**config.mk**
```make
export PLATFORM = ihp-sg13g2
export DESIGN_NAME = idli_fetch_m
export DESIGN_NICKNAME = d
export VERILOG_FILES = /design/src/rtl/idli_pkg.sv /design/src/rtl/idli_fetch_m.sv
export SDC_FILE = /design/constraint.sdc
export NUM_CORES = 1
export LEC_CHECK = 0
export BUFFER_PORTS_ARGS = -buffer_cell sg13g2_buf_2
export CAP_MARGIN = 20
export CORE_MARGIN = 22
export CORE_UTILIZATION = 25
export DETAILED_ROUTE_END_ITERATION = 8
export GPL_ROUTABILITY_DRIVEN = 0
export PLACE_DENSITY = 0.41
export SETUP_SLACK_MARGIN = 0.2
export SLEW_MARGIN = 10
export SYNTH_ARGS = -nofsm -noshare
export SYNTH_HDL_FRONTEND = slang
export SYNTH_SLANG_ARGS = --single-unit
export TNS_END_PERCENT = 5
```
**constraint.sdc**
```tcl
create_clock -name i_fch_gck -period 1.4 [get_ports i_fch_gck]
set_clock_uncertainty 0.2 [all_clocks]
set_input_delay 0.07 -clock i_fch_gck [delete_from_list [all_inputs] [get_ports i_fch_gck]]
set_output_delay 0.07 -clock i_fch_gck [all_outputs]
set_load 0.03 [all_outputs]
```
**src/rtl/idli_pkg.sv**
```systemverilog
// Shared IDLI types and constants used by the fetch sequencer.
// Holds the fetch FSM state encoding, PC/nibble types and the address nibble helper.
package idli_pkg;

    typedef logic [3:0]  sqi_data_t;
    typedef logic [15:0] fetch_pc_t;

    localparam int SQI_ADDR_NIBBLES = 4;

    typedef enum logic [1:0] {
        FCH_DESEL,
        FCH_ADDR,
        FCH_DUMMY,
        FCH_DATA
    } fch_state_t;

    // Address goes out MSB nibble first, so index 0 selects pc[15:12].
    function automatic sqi_data_t pc_nibble(input fetch_pc_t pc, input logic [1:0] idx);
        sqi_data_t nib;
        case (idx)
            2'd0:    nib = pc[15:12];
            2'd1:    nib = pc[11:8];
            2'd2:    nib = pc[7:4];
            default: nib = pc[3:0];
        endcase
        return nib;
    endfunction

endpackage

```
**src/rtl/idli_fetch_m.sv**
```systemverilog
// SQI instruction fetch sequencer: select, address, turnaround, then stream nibbles
// to the decoder while tracking the fetch PC. A redirect restarts the whole transaction.
module idli_fetch_m
    import idli_pkg::*;
#(
    parameter int DUMMY_CYCLES = 2
) (
    input  logic      i_fch_gck,
    input  logic      i_dcd_rst_n,
    output logic      o_sqi_cs_n,
    output logic      o_sqi_sck_en,
    output sqi_data_t o_sqi_sio,
    output logic      o_sqi_sio_oe,
    input  sqi_data_t i_sqi_sio,
    input  logic      i_fch_stall,
    input  logic      i_fch_redir,
    input  fetch_pc_t i_fch_redir_pc,
    output sqi_data_t o_dcd_enc,
    output logic      o_dcd_enc_vld,
    output fetch_pc_t o_fch_pc
);

    localparam logic [1:0] ADDR_LAST  = 2'(SQI_ADDR_NIBBLES - 1);
    localparam logic [1:0] DUMMY_LAST = 2'(DUMMY_CYCLES - 1);

    fch_state_t state_q, state_d;
    logic [1:0] nib_q, nib_d;
    logic [1:0] dmy_q, dmy_d;
    fetch_pc_t  pc_q, pc_d;

    always_ff @(posedge i_fch_gck or negedge i_dcd_rst_n) begin
        if (!i_dcd_rst_n) begin
            state_q <= FCH_DESEL;
            nib_q   <= 2'd0;
            dmy_q   <= 2'd0;
            pc_q    <= 16'h0000;
        end else begin
            state_q <= state_d;
            nib_q   <= nib_d;
            dmy_q   <= dmy_d;
            pc_q    <= pc_d;
        end
    end

    // Redirect outranks stall; a stall simply leaves every register holding.
    always_comb begin
        state_d = state_q;
        nib_d   = nib_q;
        dmy_d   = dmy_q;
        pc_d    = pc_q;
        if (i_fch_redir) begin
            state_d = FCH_DESEL;
            nib_d   = 2'd0;
            dmy_d   = 2'd0;
            pc_d    = i_fch_redir_pc;
        end else if (!i_fch_stall) begin
            case (state_q)
                FCH_DESEL: begin
                    state_d = FCH_ADDR;
                    nib_d   = 2'd0;
                end
                FCH_ADDR: begin
                    nib_d = nib_q + 2'd1;
                    if (nib_q == ADDR_LAST) begin
                        state_d = FCH_DUMMY;
                        dmy_d   = 2'd0;
                    end
                end
                FCH_DUMMY: begin
                    dmy_d = dmy_q + 2'd1;
                    if (dmy_q == DUMMY_LAST) begin
                        state_d = FCH_DATA;
                        nib_d   = 2'd0;
                    end
                end
                default: begin
                    nib_d = nib_q + 2'd1;
                    if (nib_q == 2'd3) begin
                        pc_d = pc_q + 16'd1;
                    end
                end
            endcase
        end
    end

    always_comb begin
        o_sqi_cs_n    = 1'b1;
        o_sqi_sck_en  = 1'b0;
        o_sqi_sio_oe  = 1'b0;
        o_sqi_sio     = 4'h0;
        o_dcd_enc     = 4'h0;
        o_dcd_enc_vld = 1'b0;
        case (state_q)
            FCH_ADDR: begin
                o_sqi_cs_n   = 1'b0;
                o_sqi_sck_en = 1'b1;
                o_sqi_sio_oe = 1'b1;
                o_sqi_sio    = pc_nibble(pc_q, nib_q);
            end
            FCH_DUMMY: begin
                o_sqi_cs_n   = 1'b0;
                o_sqi_sck_en = 1'b1;
            end
            FCH_DATA: begin
                o_sqi_cs_n    = 1'b0;
                o_sqi_sck_en  = 1'b1;
                o_dcd_enc     = i_sqi_sio;
                o_dcd_enc_vld = 1'b1;
            end
            default: begin
            end
        endcase
        // Stalling gates SCK so the memory holds its position with CS still low.
        if (i_fch_stall && !i_fch_redir) begin
            o_sqi_sck_en = 1'b0;
        end
        if (i_fch_stall || i_fch_redir) begin
            o_dcd_enc_vld = 1'b0;
        end
    end

    assign o_fch_pc = pc_q;

endmodule

```
After elaboration in Yosys (flattened, before gate mapping) --
Cells that the tools add are included.
Word-level totals: input bits 24, output and inout port bits 28, register bits after elaboration 22, logic and storage cells 58
Operators by class: equality and inequality tests 11, reduce and logical (&&, ||, !) cells 14, muxes and demuxes 26, $add $sub $neg 3
Operators by type and width (number):
- two-way mux 16 bit | 4
- two-way mux 2 bit | 10
- adder 16 x 1 -> 16 bit (second input constant) | 1
- case mux 4 bit (3 select lines) | 1
- equality test 2 bit (second input constant) | 4
- two-way mux 4 bit | 2
- case mux 2 bit (2 select lines) | 2
- equality test 2 x 1 -> 1 bit (second input constant) | 3
- two-way mux 1 bit | 6
- inequality test 3 bit (second input constant) | 2
- case mux 2 bit (3 select lines) | 1
- AND reduction 3 bit | 2
- OR reduction 3 bit | 2
- adder 2 x 1 -> 2 bit (second input constant) | 2
- logical NOT 2 bit | 2
- inequality test 2 x 1 -> 1 bit (second input constant) | 2
- AND reduction 4 bit | 1
- nonzero test 4 bit | 1
- nonzero test 3 bit | 1
- AND reduction 2 bit | 1
- nonzero test 2 bit | 1
- logical AND 1 bit | 1
- logical NOT 1 bit | 1
- logical OR 1 bit | 1

Logic depth before layout (Yosys ltp) --
Gate-level depths: netlist of the first run.
depth after elaboration 5, depth in mapped cells 8, mapped depth without buffers 4

Worst setup path after synthesis of the first run --
Ideal clock, no wire load.
path type register -> register, from register pc_q[1], in the netlist o_fch_pc[1], to register pc_q[14], in the netlist o_fch_pc[14], data arrival time 0.991 ns, stages on the path, launching flop included 7, path buffers 2, path slack 0.082 ns, path through dfrbpq_1 -> nand4_1 -> or4_1 -> buf_4 -> buf_8 -> o21ai_1 -> nand3_1
On the way: cells in the longest elaborated chain, start to end 5
RTL lines:
- start: declaration | RTL line idli_fetch_m.sv:29 | fetch_pc_t pc_q, pc_d;
- start signal: assignment | RTL line idli_fetch_m.sv:41 | pc_q <= pc_d;
- adder 16 x 1 -> 16 bit | RTL line idli_fetch_m.sv:79 | pc_d = pc_q + 16'd1;
- two-way mux 16 bit | RTL line idli_fetch_m.sv:78 | if (nib_q == 2'd3) begin
- two-way mux 16 bit | RTL line idli_fetch_m.sv:57 | case (state_q)
- two-way mux 16 bit | RTL line idli_fetch_m.sv:56 | end else if (!i_fch_stall) begin
- two-way mux 16 bit | RTL line idli_fetch_m.sv:51 | if (i_fch_redir) begin
No other way between the ends. The select of a mux whose other input is x is not followed. A chain may end at the register's enable or synchronous reset.

Worst setup path after layout of the first run --
from register pc_q[0], in the netlist o_fch_pc[0], to register pc_q[14], in the netlist o_fch_pc[14]
The elaborated chain is that of the path after synthesis.

==> results of run 1 <==
-- final cells by class --
cell class                      instances  share of cell area
Multi-Input combinational cell        142              0.3832
Timing Repair Buffer                  111              0.3136
Sequential cell                        22              0.2747
Clock buffer                            6             0.02015
Inverter                                4            0.005495
Clock inverter                          2            0.002747
-- power groups by stage --
| stage | Combinational (mW) | Clock, mW | Sequential (mW) |
|---|---|---|---|
| final | 0.366 | 0.290 | 0.924 |
| after global routing | 0.397 | 0.323 | 0.930 |
| after CTS | 0.371 | 0.303 | 0.925 |
| after detailed placement | 0.322 | 0 | 0.935 |
| after global placement | 0.324 | 0 | 0.935 |
| after floorplan | 0.141 | 0 | 0.977 |
-- registers in the layout (all words and copies together) (netlist names) --
name / flops
nib_q: 2
dmy_q: 2
o_fch_pc: 16
state_q: 2
-- per-stage QoR --
| stage | cell area, µm² | power (mW) | cells |
|---|---|---|---|
| after floorplan | 2801 | 1.118 | 181 |
| after global placement | 3339 | 1.259 | 254 |
| after detailed placement | 3339 | 1.257 | 254 |
| after CTS | 3934 | 1.599 | 286 |
| after global routing | 3963 | 1.650 | 287 |
| final | 3963 | 1.580 | 287 |
-- worst paths after layout --
path	start	to	slack (ns)
worst max-delay path	o_fch_pc[0]	o_fch_pc[14]	0.15
worst min-delay path	i_fch_redir	o_fch_pc[10]	0.03
worst max register to register	o_fch_pc[0]	o_fch_pc[14]	0.15
worst min register to register	state_q[0]	state_q[0]	0.16
max in group asynchronous	i_dcd_rst_n	nib_q[1]	0.39
min in group asynchronous	i_dcd_rst_n	o_fch_pc[13]	0.29
-- critical path: cells and delay by family (launching register included) --
family                 cells  cell delay (ns)
buffers and inverters      2             0.18
DFF                        1             0.19
and+or+nand+nor            4             0.56
-- placed cells by master, fill, tap and decap left out, types with 3 or more instances in the layout --
cell type	Yosys	layout
sg13g2_nand2b_1	4	4
sg13g2_a21o_1	3	3
sg13g2_xnor2_1	3	3
sg13g2_buf_2	0	59
sg13g2_mux4_1	4	4
sg13g2_nand3_1	15	15
sg13g2_a21oi_1	4	4
sg13g2_nand2_1	20	20
sg13g2_dfrbpq_2	0	6
sg13g2_buf_1	7	24
sg13g2_nor2_1	9	7
sg13g2_buf_4	2	8
sg13g2_dlygate4sd3_1	0	19
sg13g2_inv_1	4	6
sg13g2_dfrbpq_1	22	16
sg13g2_or4_1	8	8
sg13g2_buf_8	4	6
sg13g2_nand4_1	5	5
sg13g2_o21ai_1	19	19
sg13g2_nor2b_1	13	12
sg13g2_a22oi_1	3	3
sg13g2_and2_1	15	15
-- per-layer routing --
layer,global-route usage,vias to the layer above,part of all wire
Metal2,0.1181,695,0.56
Metal3,0.07144,4,0.43
Metal1,-,877,-
Metal4,0,0,0.0047
Metal5,0,-,0
-- what timing repair did --
| action | CTS | global route |
|---|---|---|
| setup buffers | 5 | 1 |
| pin swaps | 15 | 2 |
| gates resized for setup | 24 | 5 |
| hold buffers | 19 | 0 |
| hold endpoints to repair | 21 | 0 |
| setup endpoints to repair | 24 | 27 |
-- cell families after synthesis --
family          after synthesis
compound gates               30
xor+xnor                      5
buf+inv                      17
flops                        22
mux                           5
simple gates                102
==> run_results.csv, run 1 <==
group,metric,value,unit
outcome,outcome,"complete, no violations",
logic_synthesis,dominant_combinational_cell_family_by_area_after_synthesis,"simple AND/OR/NAND/NOR gates",
floorplanning,tap-cell-count,0,
finish,post_route_cells_drive_above_1_share,0.2997,
clocking,tritoncts,"done",
floorplanning,die_width,149.1,µm
timing,max_slew_margin,0.9040,
logic_synthesis,synthDistinctLibCells,28,
logic_synthesis,synth_top_flop_cell,"sg13g2_dfrbpq_1",
critical_path,cp_data_arrival_time,1.12,ns
global_routing,grt_max_degree,9,
timing,timing.final.crit_share,0.8916,
critical_path,critical_path_class,"register to register",
route,drt_first_iter_violations,40,
floorplanning,num_io_pins,52,
power,p_int,1.218,mW
route,route.detailed.wl_per_inst,25.09,µm
job,drv.max_cap_violation_count,0,
timing,finalSetupViolCount,0,
logic_synthesis,ys_top_cells_by_count,"sg13g2_dfrbpq_1 (22), sg13g2_nand2_1 (20), sg13g2_o21ai_1 (19)",
global_routing,grt_pass1_wl,11220,µm
logic_synthesis,syn_area,2763,µm²
timing,max_slew.worst_pin.slew,0.2408,ns
critical_path,cp_data_required_time,1.27,ns
critical_path,critical_path.max_fanout,5,
place,dp_hpwl,5798,µm
floorplanning,floorplan.initialDensity,0.2587,
power,p_clk_frac,0.184,
global_routing,first_global_vias,1727,
logic_synthesis,synth_area_leader_cell,"sg13g2_dfrbpq_1",
timing,finalHoldWorstSlack,0.02853,ns
power,leakagePower,435.8,nW
route,wl_metal3,3129,µm
finish,register_area,1089,µm²
critical_path,setup.worst_path.end_class,"register",
critical_path,worst_path_max_delay_cell,"sg13g2_or4_1",
logic_synthesis,synth-seq-cells,22,
logic_synthesis,synthesized_area_fraction_occupied_by_ao_oa_aoi_and_oai_cells,0.1063,
floorplanning,design.die.area,22240,µm²
logic_synthesis,synth_top_area_frac,0.3900,
route,post_drt_via_cell_ratio,5.491,
timing,post-route-worst-setup-slack,0.1517,ns
critical_path,rr_worst_depth,6,
logic_synthesis,synth_simple_gate_area_frac,0.3447,
power,power.combinational.fraction,0.232,
clocking,clock_tree.htree_level_count,2,
clocking,clk_transition_reported_paths,0.04,ns
floorplanning,die_height,149.1,µm
global_routing,antenna_violations_before_repair,0,
clocking,cts_buffer_depth,2,
critical_path,critical_path_source_type,"register",
route,detail_route.wirelength.metal2,4038,µm
floorplanning,core-area,10680,µm²
logic_synthesis,post-synth-top-count-cell,"sg13g2_dfrbpq_1",
timing,period_needed,1.248,ns
power,switching_share,0.2287,
critical_path,cp_slowest_stage_delay,0.23,ns
power,ir_drop,4.257,mV
floorplanning,placementRows,27,
logic_synthesis,synth-seq-area-share,0.3900,
route,wl_metal4,34,µm
finish,total_nets_final,310,
place,place_ws,0.08950,ns
timing,final_max_slew_viol_count,0,
logic_synthesis,synth_xor_area_frac,0.02627,
global_routing,grt.total_usage,0.04595,
route,drt_first_pass_iters,4,
timing,final_hold_violations,0,
route,postRouteAntennaNets,0,
logic_synthesis,synth_nets,205,
power,powerDensity,398.8,nW/µm²
finish,layout-area-overhead-vs-synth,43.40,%
critical_path,worstPathCellList,"nand4_1 -> or4_1 -> buf_8 -> buf_8 -> or4_1 -> nand3_1",
route,drc,0,
route,totalWireLength,7201,µm
logic_synthesis,synth_mux_area_frac,0.06172,
worst_hold_path,min-delay-path-class,"input pin to register",
clocking,cts_sinks,22,
place,buffer_ports.inserted,51,
finish,multi_input_area,1519,µm²
timing,grt_setup_unrepaired,"yes",
logic_synthesis,post_synth_inst_count,181,
clocking,worstSkewPairLatency,0.19,ns
power,power.share.sequential,0.585,
finish,utilization,0.3711,
finish,fill_cells,733,
power,p_switching,0.3614,mW
finish,insertedDiodeCount,0,
logic_synthesis,synthesis.yosys.warnings,1,
clocking,root_buffer,"sg13g2_buf_4",
global_routing,globalRouteOverflowTotal,0,
timing,setup_tns,0,ns
logic_synthesis,synth.top_cells.by_area,"sg13g2_dfrbpq_1 (39%), sg13g2_o21ai_1 (6.2%), sg13g2_mux4_1 (5.5%), sg13g2_nand2_1 (5.3%), sg13g2_and2_1 (4.9%)",
clocking,cts-buffers-inserted,5,
worst_hold_path,hold_depth,5,
timing,fmaxAchievable,801.1,MHz
timing,fanout_violations,0,
route,vias,1576,
logic_synthesis,synthesis.area_per_instance,15.27,µm²
Note: power is estimated with default switching activity, not from simulation.
==> inputs of run 2 (changes only) <==
--- a/config.mk
+++ b/config.mk
@@ -11,7 +11,7 @@
 export CORE_UTILIZATION = 25
 export DETAILED_ROUTE_END_ITERATION = 8
 export GPL_ROUTABILITY_DRIVEN = 0
-export PLACE_DENSITY = 0.41
+export PLACE_DENSITY = 0.4
 export SETUP_SLACK_MARGIN = 0.2
 export SLEW_MARGIN = 10
 export SYNTH_ARGS = -nofsm -noshare
==> constraint.sdc (replaced) <==
create_clock -name i_fch_gck -period 1.5 [get_ports i_fch_gck]
set_clock_uncertainty 0.2 [all_clocks]
set_input_delay 0.075 -clock i_fch_gck [delete_from_list [all_inputs] [get_ports i_fch_gck]]
set_output_delay 0.075 -clock i_fch_gck [all_outputs]
set_load 0.03 [all_outputs]
==> run 2 against run 1 <==
Compared with the run above:
- register-to-register slack better by 0.098 ns
- hold slack better by 0.023 ns
- global-route usage increased by 0.069 points
- highest routed layer unchanged
- die area unchanged
- first-iteration DRC count grew 93%
- utilization fell by 1.6 points
- setup slack better by 0.081 ns
- cell area down 4.4%
==> run_results.csv, run 2 (same netlist as run 1, synthesis figures left out) <==
group,metric,value,unit
place,buffer_ports.inserted,51,
clocking,clk_transition_reported_paths,0.05,ns
timing,grt_setup_unrepaired,"yes",
timing,finalSetupViolCount,0,
floorplanning,num_io_pins,52,
power,powerDensity,387.3,nW/µm²
worst_hold_path,min-delay-path-class,"input pin to register",
critical_path,setup.worst_path.end_class,"primary output",
global_routing,antenna_violations_before_repair,0,
route,totalWireLength,7336,µm
global_routing,grt_max_degree,9,
clocking,cts-buffers-inserted,5,
global_routing,grt_pass1_wl,11330,µm
floorplanning,design.die.area,22240,µm²
route,route.detailed.wl_per_inst,26.11,µm
global_routing,first_global_vias,1697,
floorplanning,placementRows,27,
timing,final_hold_violations,0,
timing,timing.final.crit_share,0.8446,
global_routing,grt.total_usage,0.04664,
floorplanning,die_width,149.1,µm
critical_path,cp_data_arrival_time,0.99,ns
finish,layout-area-overhead-vs-synth,37.10,%
finish,insertedDiodeCount,0,
place,dp_hpwl,5767,µm
clocking,root_buffer,"sg13g2_buf_4",
route,drt_first_iter_violations,77,
place,dpl_cells,246,
finish,final_non_filler_cell_total,281,
critical_path,critical_path.max_fanout,8,
route,drc,0,
clocking,clock_tree.htree_level_count,2,
finish,largest_register_ff_count,16,
timing,max_slew.worst_pin.slew,0.2271,ns
finish,post_route_cells_drive_above_1_share,0.2562,
global_routing,globalRouteOverflowTotal,0,
critical_path,critical_path_class,"register to primary output",
power,ir_drop,3.594,mV
outcome,outcome,"complete, no violations",
clocking,cts_buffer_depth,2,
clocking,worstSkewPairLatency,0.19,ns
power,leakagePower,448.2,nW
finish,layout_commonest_cell,"sg13g2_buf_2",
floorplanning,die_height,149.1,µm
clocking,cts_sinks,22,
timing,fanout_violations,0,
timing,final_max_slew_viol_count,0,
finish,final_cell_mix,"sg13g2_buf_2 (56), sg13g2_buf_1 (25), sg13g2_dlygate4sd3_1 (21)",
floorplanning,floorplan.initialDensity,0.2587,
route,post_drt_via_cell_ratio,5.648,
timing,max_slew_margin,0.9094,
timing,fmaxAchievable,789.3,MHz
timing,setup_tns,0,ns
critical_path,critical_path_source_type,"register",
finish,fill_cells,719,
route,drt_first_pass_iters,4,
route,postRouteAntennaNets,0,
finish,total_nets_final,304,
route,vias,1587,
floorplanning,tap-cell-count,0,
job,drv.max_cap_violation_count,0,
floorplanning,core-area,10680,µm²
clocking,tritoncts,"done",
timing,period_needed,1.267,ns
critical_path,cp_data_required_time,1.22,ns
-- run 2: stage by stage --
stage	setup WS (ns)	total power [mW]	hold slack [ns]	utilization	cell area, µm²
2_1_floorplan	0.2018	1.042	-0.02799	-	2767
3_3_place_gp	0.1106	1.164	0.04482	0.3048	3255
3_5_place_dp	0.09466	1.162	0.04625	0.3048	3255
4_1_cts	0.1816	1.484	0.05164	0.3522	3761
5_1_grt	0.1751	1.530	0.07940	0.3547	3788
6_report	0.2331	1.467	0.05198	0.3547	3788
-- run 2: final timing paths --
path	start	end	slack, ns	depth (start not counted)
max	nib_q[0]	o_sqi_sio[2]	0.23	5
min	i_fch_redir	o_fch_pc[13]	0.05	4
max reg2reg	o_fch_pc[0]	o_fch_pc[15]	0.25	6
min reg2reg	dmy_q[0]	dmy_q[0]	0.18	2
max in group asynchronous	i_dcd_rst_n	dmy_q[1]	0.51	3
min in group asynchronous	i_dcd_rst_n	o_fch_pc[10]	0.29	2
-- run 2: what timing repair did --
action,CTS,global route
endpoints found under the setup margin,14,24
gates resized for setup,10,5
endpoints found under the hold margin,23,0
pin swaps,2,3
setup buffers,5,1
hold buffers,21,0
-- run 2: metal layers --
layer / vias to the layer above / GRT usage / wire (µm)
Metal1: 863 / - / -
Metal2: 710 / 0.1166 / 4055
Metal3: 14 / 0.07496 / 3192
Metal4: 0 / 0 / 89
Metal5: - / 0 / 0
-- run 2: worst max-delay path, cell delays in order, from the launching register on --
cell	delay, ns
sg13g2_dfrbpq_2	0.20
sg13g2_buf_8	0.08
sg13g2_buf_2	0.09
sg13g2_mux4_1	0.23
sg13g2_and2_1	0.08
sg13g2_buf_2	0.11
-- run 2: area by class of cell --
cell class / instances / area [µm²] / area share
repair buffers: 105 / 1092 / 0.2883
clock buffers: 6 / 79.83 / 0.02107
clock inverters: 2 / 10.89 / 0.002874
multi-input cells: 142 / 1497 / 0.3951
inverters: 4 / 21.77 / 0.005747
flip-flops and latches: 22 / 1087 / 0.2869
-- run 2: power breakdown --
part / switching [mW] / total (mW) / internal [mW]
Combinational: 0.167 / 0.321 / 0.154
Sequential: 0.0321 / 0.869 / 0.837
Clock: 0.141 / 0.276 / 0.135
==> inputs of run 3 (changes only) <==
==> constraint.sdc (replaced) <==
create_clock -name i_fch_gck -period 1.2 [get_ports i_fch_gck]
set_clock_uncertainty 0.2 [all_clocks]
set_input_delay 0.06 -clock i_fch_gck [delete_from_list [all_inputs] [get_ports i_fch_gck]]
set_output_delay 0.06 -clock i_fch_gck [all_outputs]
set_load 0.03 [all_outputs]
==> run 3 against run 2 <==
Compared with the run above:
- the run now ends with setup timing unresolved
- global-route usage about the same
- first-iteration DRC count grew 30%
- cell area rose by 6.1%
- total power up 28%
- die area unchanged
- hold slack worse by 0.047 ns
- clock power rose by 23%
- non-clock buffer count is 12 higher
- register-to-register slack got worse by 0.32 ns
- clock-buffer cell count unchanged
- sequential share of layout area decreased by 1.6 points
- flip-flop and latch count stayed put
==> run_results.csv, run 3 (same netlist as run 1, synthesis figures left out) <==
group,metric,value,unit
outcome,outcome,"finished with violations",
outcome,failed_checks,"setup timing",
clocking,cts_buffer_depth,2,
clocking,tritoncts,"done",
global_routing,grt_max_degree,9,
floorplanning,tap-cell-count,0,
power,report.power.total,1.873,mW
finish,post_route_cells_drive_above_1_share,0.2969,
worst_hold_path,holdCritStartpoint,"i_fch_redir",
critical_path,critical_path_class,"register to register",
finish,insertedDiodeCount,0,
floorplanning,design.die.area,22240,µm²
place,placed_area,3447,µm²
clocking,clk_transition_reported_paths,0.05,ns
floorplanning,placementRows,27,
global_routing,grt.total_usage,0.04696,
floorplanning,num_io_pins,52,
critical_path,critical_path_source_type,"register",
finish,layout_commonest_cell,"sg13g2_buf_2",
floorplanning,die_height,149.1,µm
critical_path,worstPathCellList,"nand4_1 -> or4_1 -> buf_4 -> or4_1 -> nand3_1",
critical_path,critical_path.max_fanout,8,
finish,register_area,1087,µm²
clocking,cts_sinks,22,
finish,final_cell_mix,"sg13g2_buf_2 (57), sg13g2_buf_1 (31), sg13g2_nand2_1 (20)",
route,drt_first_iter_violations,100,
critical_path,path_delay_family,"simple AND/OR/NAND/NOR gates",
place,buffer_ports.inserted,51,
timing,finalSetupViolCount,12,
power,leakagePower,439.3,nW
timing,setup_tns,-0.5362,ns
timing,post-route-worst-setup-slack,-0.07392,ns
timing,fmaxAchievable,785.0,MHz
clocking,root_buffer,"sg13g2_buf_4",
finish,multi_input_area,1531,µm²
clocking,clock_tree.htree_level_count,2,
route,drc,0,
power,ir_drop,4.071,mV
timing,fanout_violations,0,
clocking,worstSkewPairLatency,0.19,ns
power,powerDensity,466.0,nW/µm²
finish,stdcell_area,4019,µm²
job,drv.max_cap_violation_count,0,
finish,total_nets_final,316,
timing,final_hold_violations,0,
global_routing,globalRouteOverflowTotal,0,
route,totalWireLength,7555,µm
timing,max_slew.worst_pin.slew,0.2506,ns
global_routing,first_global_vias,1686,
critical_path,rr_endpoint,"o_fch_pc[13]",
critical_path,cp_slowest_stage_delay,0.28,ns
timing,period_needed,1.274,ns
global_routing,grt_pass1_wl,11300,µm
critical_path,cp_data_required_time,1.08,ns
route,drt_first_pass_iters,4,
critical_path,r2r_start,"o_fch_pc[0]",
critical_path,cp_data_arrival_time,1.15,ns
worst_hold_path,timing.hold.worst_endpoint,"dmy_q[1]",
critical_path,critPathMostFrequentCell,"sg13g2_or4_1",
timing,grt_setup_unrepaired,"yes",
timing,timing.final.crit_share,1.062,
critical_path,rr_worst_depth,5,
place,place_ws,-0.1141,ns
finish,layout-area-overhead-vs-synth,45.44,%
route,vias,1597,
timing,max_slew_margin,0.9001,
clocking,cts-buffers-inserted,5,
critical_path,critical_path.n_buffers_inverters,1,
route,route.detailed.wl_per_inst,25.78,µm
global_routing,antenna_violations_before_repair,0,
route,post_drt_via_cell_ratio,5.451,
route,postRouteAntennaNets,0,
worst_hold_path,min-delay-path-class,"input pin to register",
timing,final_max_slew_viol_count,0,
critical_path,worst_path_max_delay_cell,"sg13g2_or4_1",
place,dp_hpwl,6005,µm
floorplanning,floorplan.initialDensity,0.2587,
critical_path,setup.worst_path.end_class,"register",
floorplanning,core-area,10680,µm²
finish,fill_cells,712,
critical_path,timing.reg2reg.setup_slack,-0.07,ns
worst_hold_path,hold_depth,3,
finish,largest_register_ff_count,16,
floorplanning,die_width,149.1,µm
[run 3: layer usage]
layer   GRT usage  wire [µm]  part of all wire  vias up
Metal1          -          -                 -      883
Metal2     0.1254       4460              0.59      694
Metal3    0.06936       3036              0.40       20
Metal4          0         57            0.0075        0
Metal5          0          0                 0        -
[run 3: area by class of cell]
class / count / share of cell area
repair buffers: 117 / 0.3205
inverters: 4 / 0.005418
clock buffers: 6 / 0.01986
flip-flops and latches: 22 / 0.2704
clock inverters: 2 / 0.002709
multi-input cells: 142 / 0.3810
[run 3: report_power, final]
| part | internal [mW] | switching, mW |
|---|---|---|
| registers | 1.05 | 0.0198 |
| clock network | 0.168 | 0.172 |
| logic | 0.226 | 0.240 |
[run 3: worst max-delay path by stage]
stage	from	to	slack (ns)	cells after the start
after CTS	o_fch_pc[0]	o_fch_pc[13]	-0.10	5
after detailed placement	state_q[1]	o_fch_pc[7]	-0.11	5
after floorplan	state_q[1]	o_fch_pc[15]	-0.07	7
after global placement	state_q[1]	o_fch_pc[13]	-0.10	5
final	o_fch_pc[0]	o_fch_pc[13]	-0.07	5
after global routing	o_fch_pc[0]	o_fch_pc[6]	-0.11	5
[run 3: metrics by stage]
stage,util,instances,hold slack [ns]
6_report,0.3763,293,0.005428
5_1_grt,0.3763,293,0.02726
4_1_cts,0.3649,293,0.01104
3_5_place_dp,0.3228,266,0.03765
3_3_place_gp,0.3228,266,0.03822
2_1_floorplan,-,181,-0.04299
[run 3: worst reg2reg max path, delay by kind of cell (launching register included)]
family / cells / stage delay, ns
flops: 1 / 0.19
simple gates: 4 / 0.64
buf+inv: 1 / 0.13
[run 3: repair_timing]
action                                  in CTS  in global routing
pin swaps                                    2                  1
endpoints found under the setup margin      34                 34
setup buffers                                1                  0
hold buffers                                18                  0
gates resized for setup                     13                 17
hold endpoints to repair                    23                  0
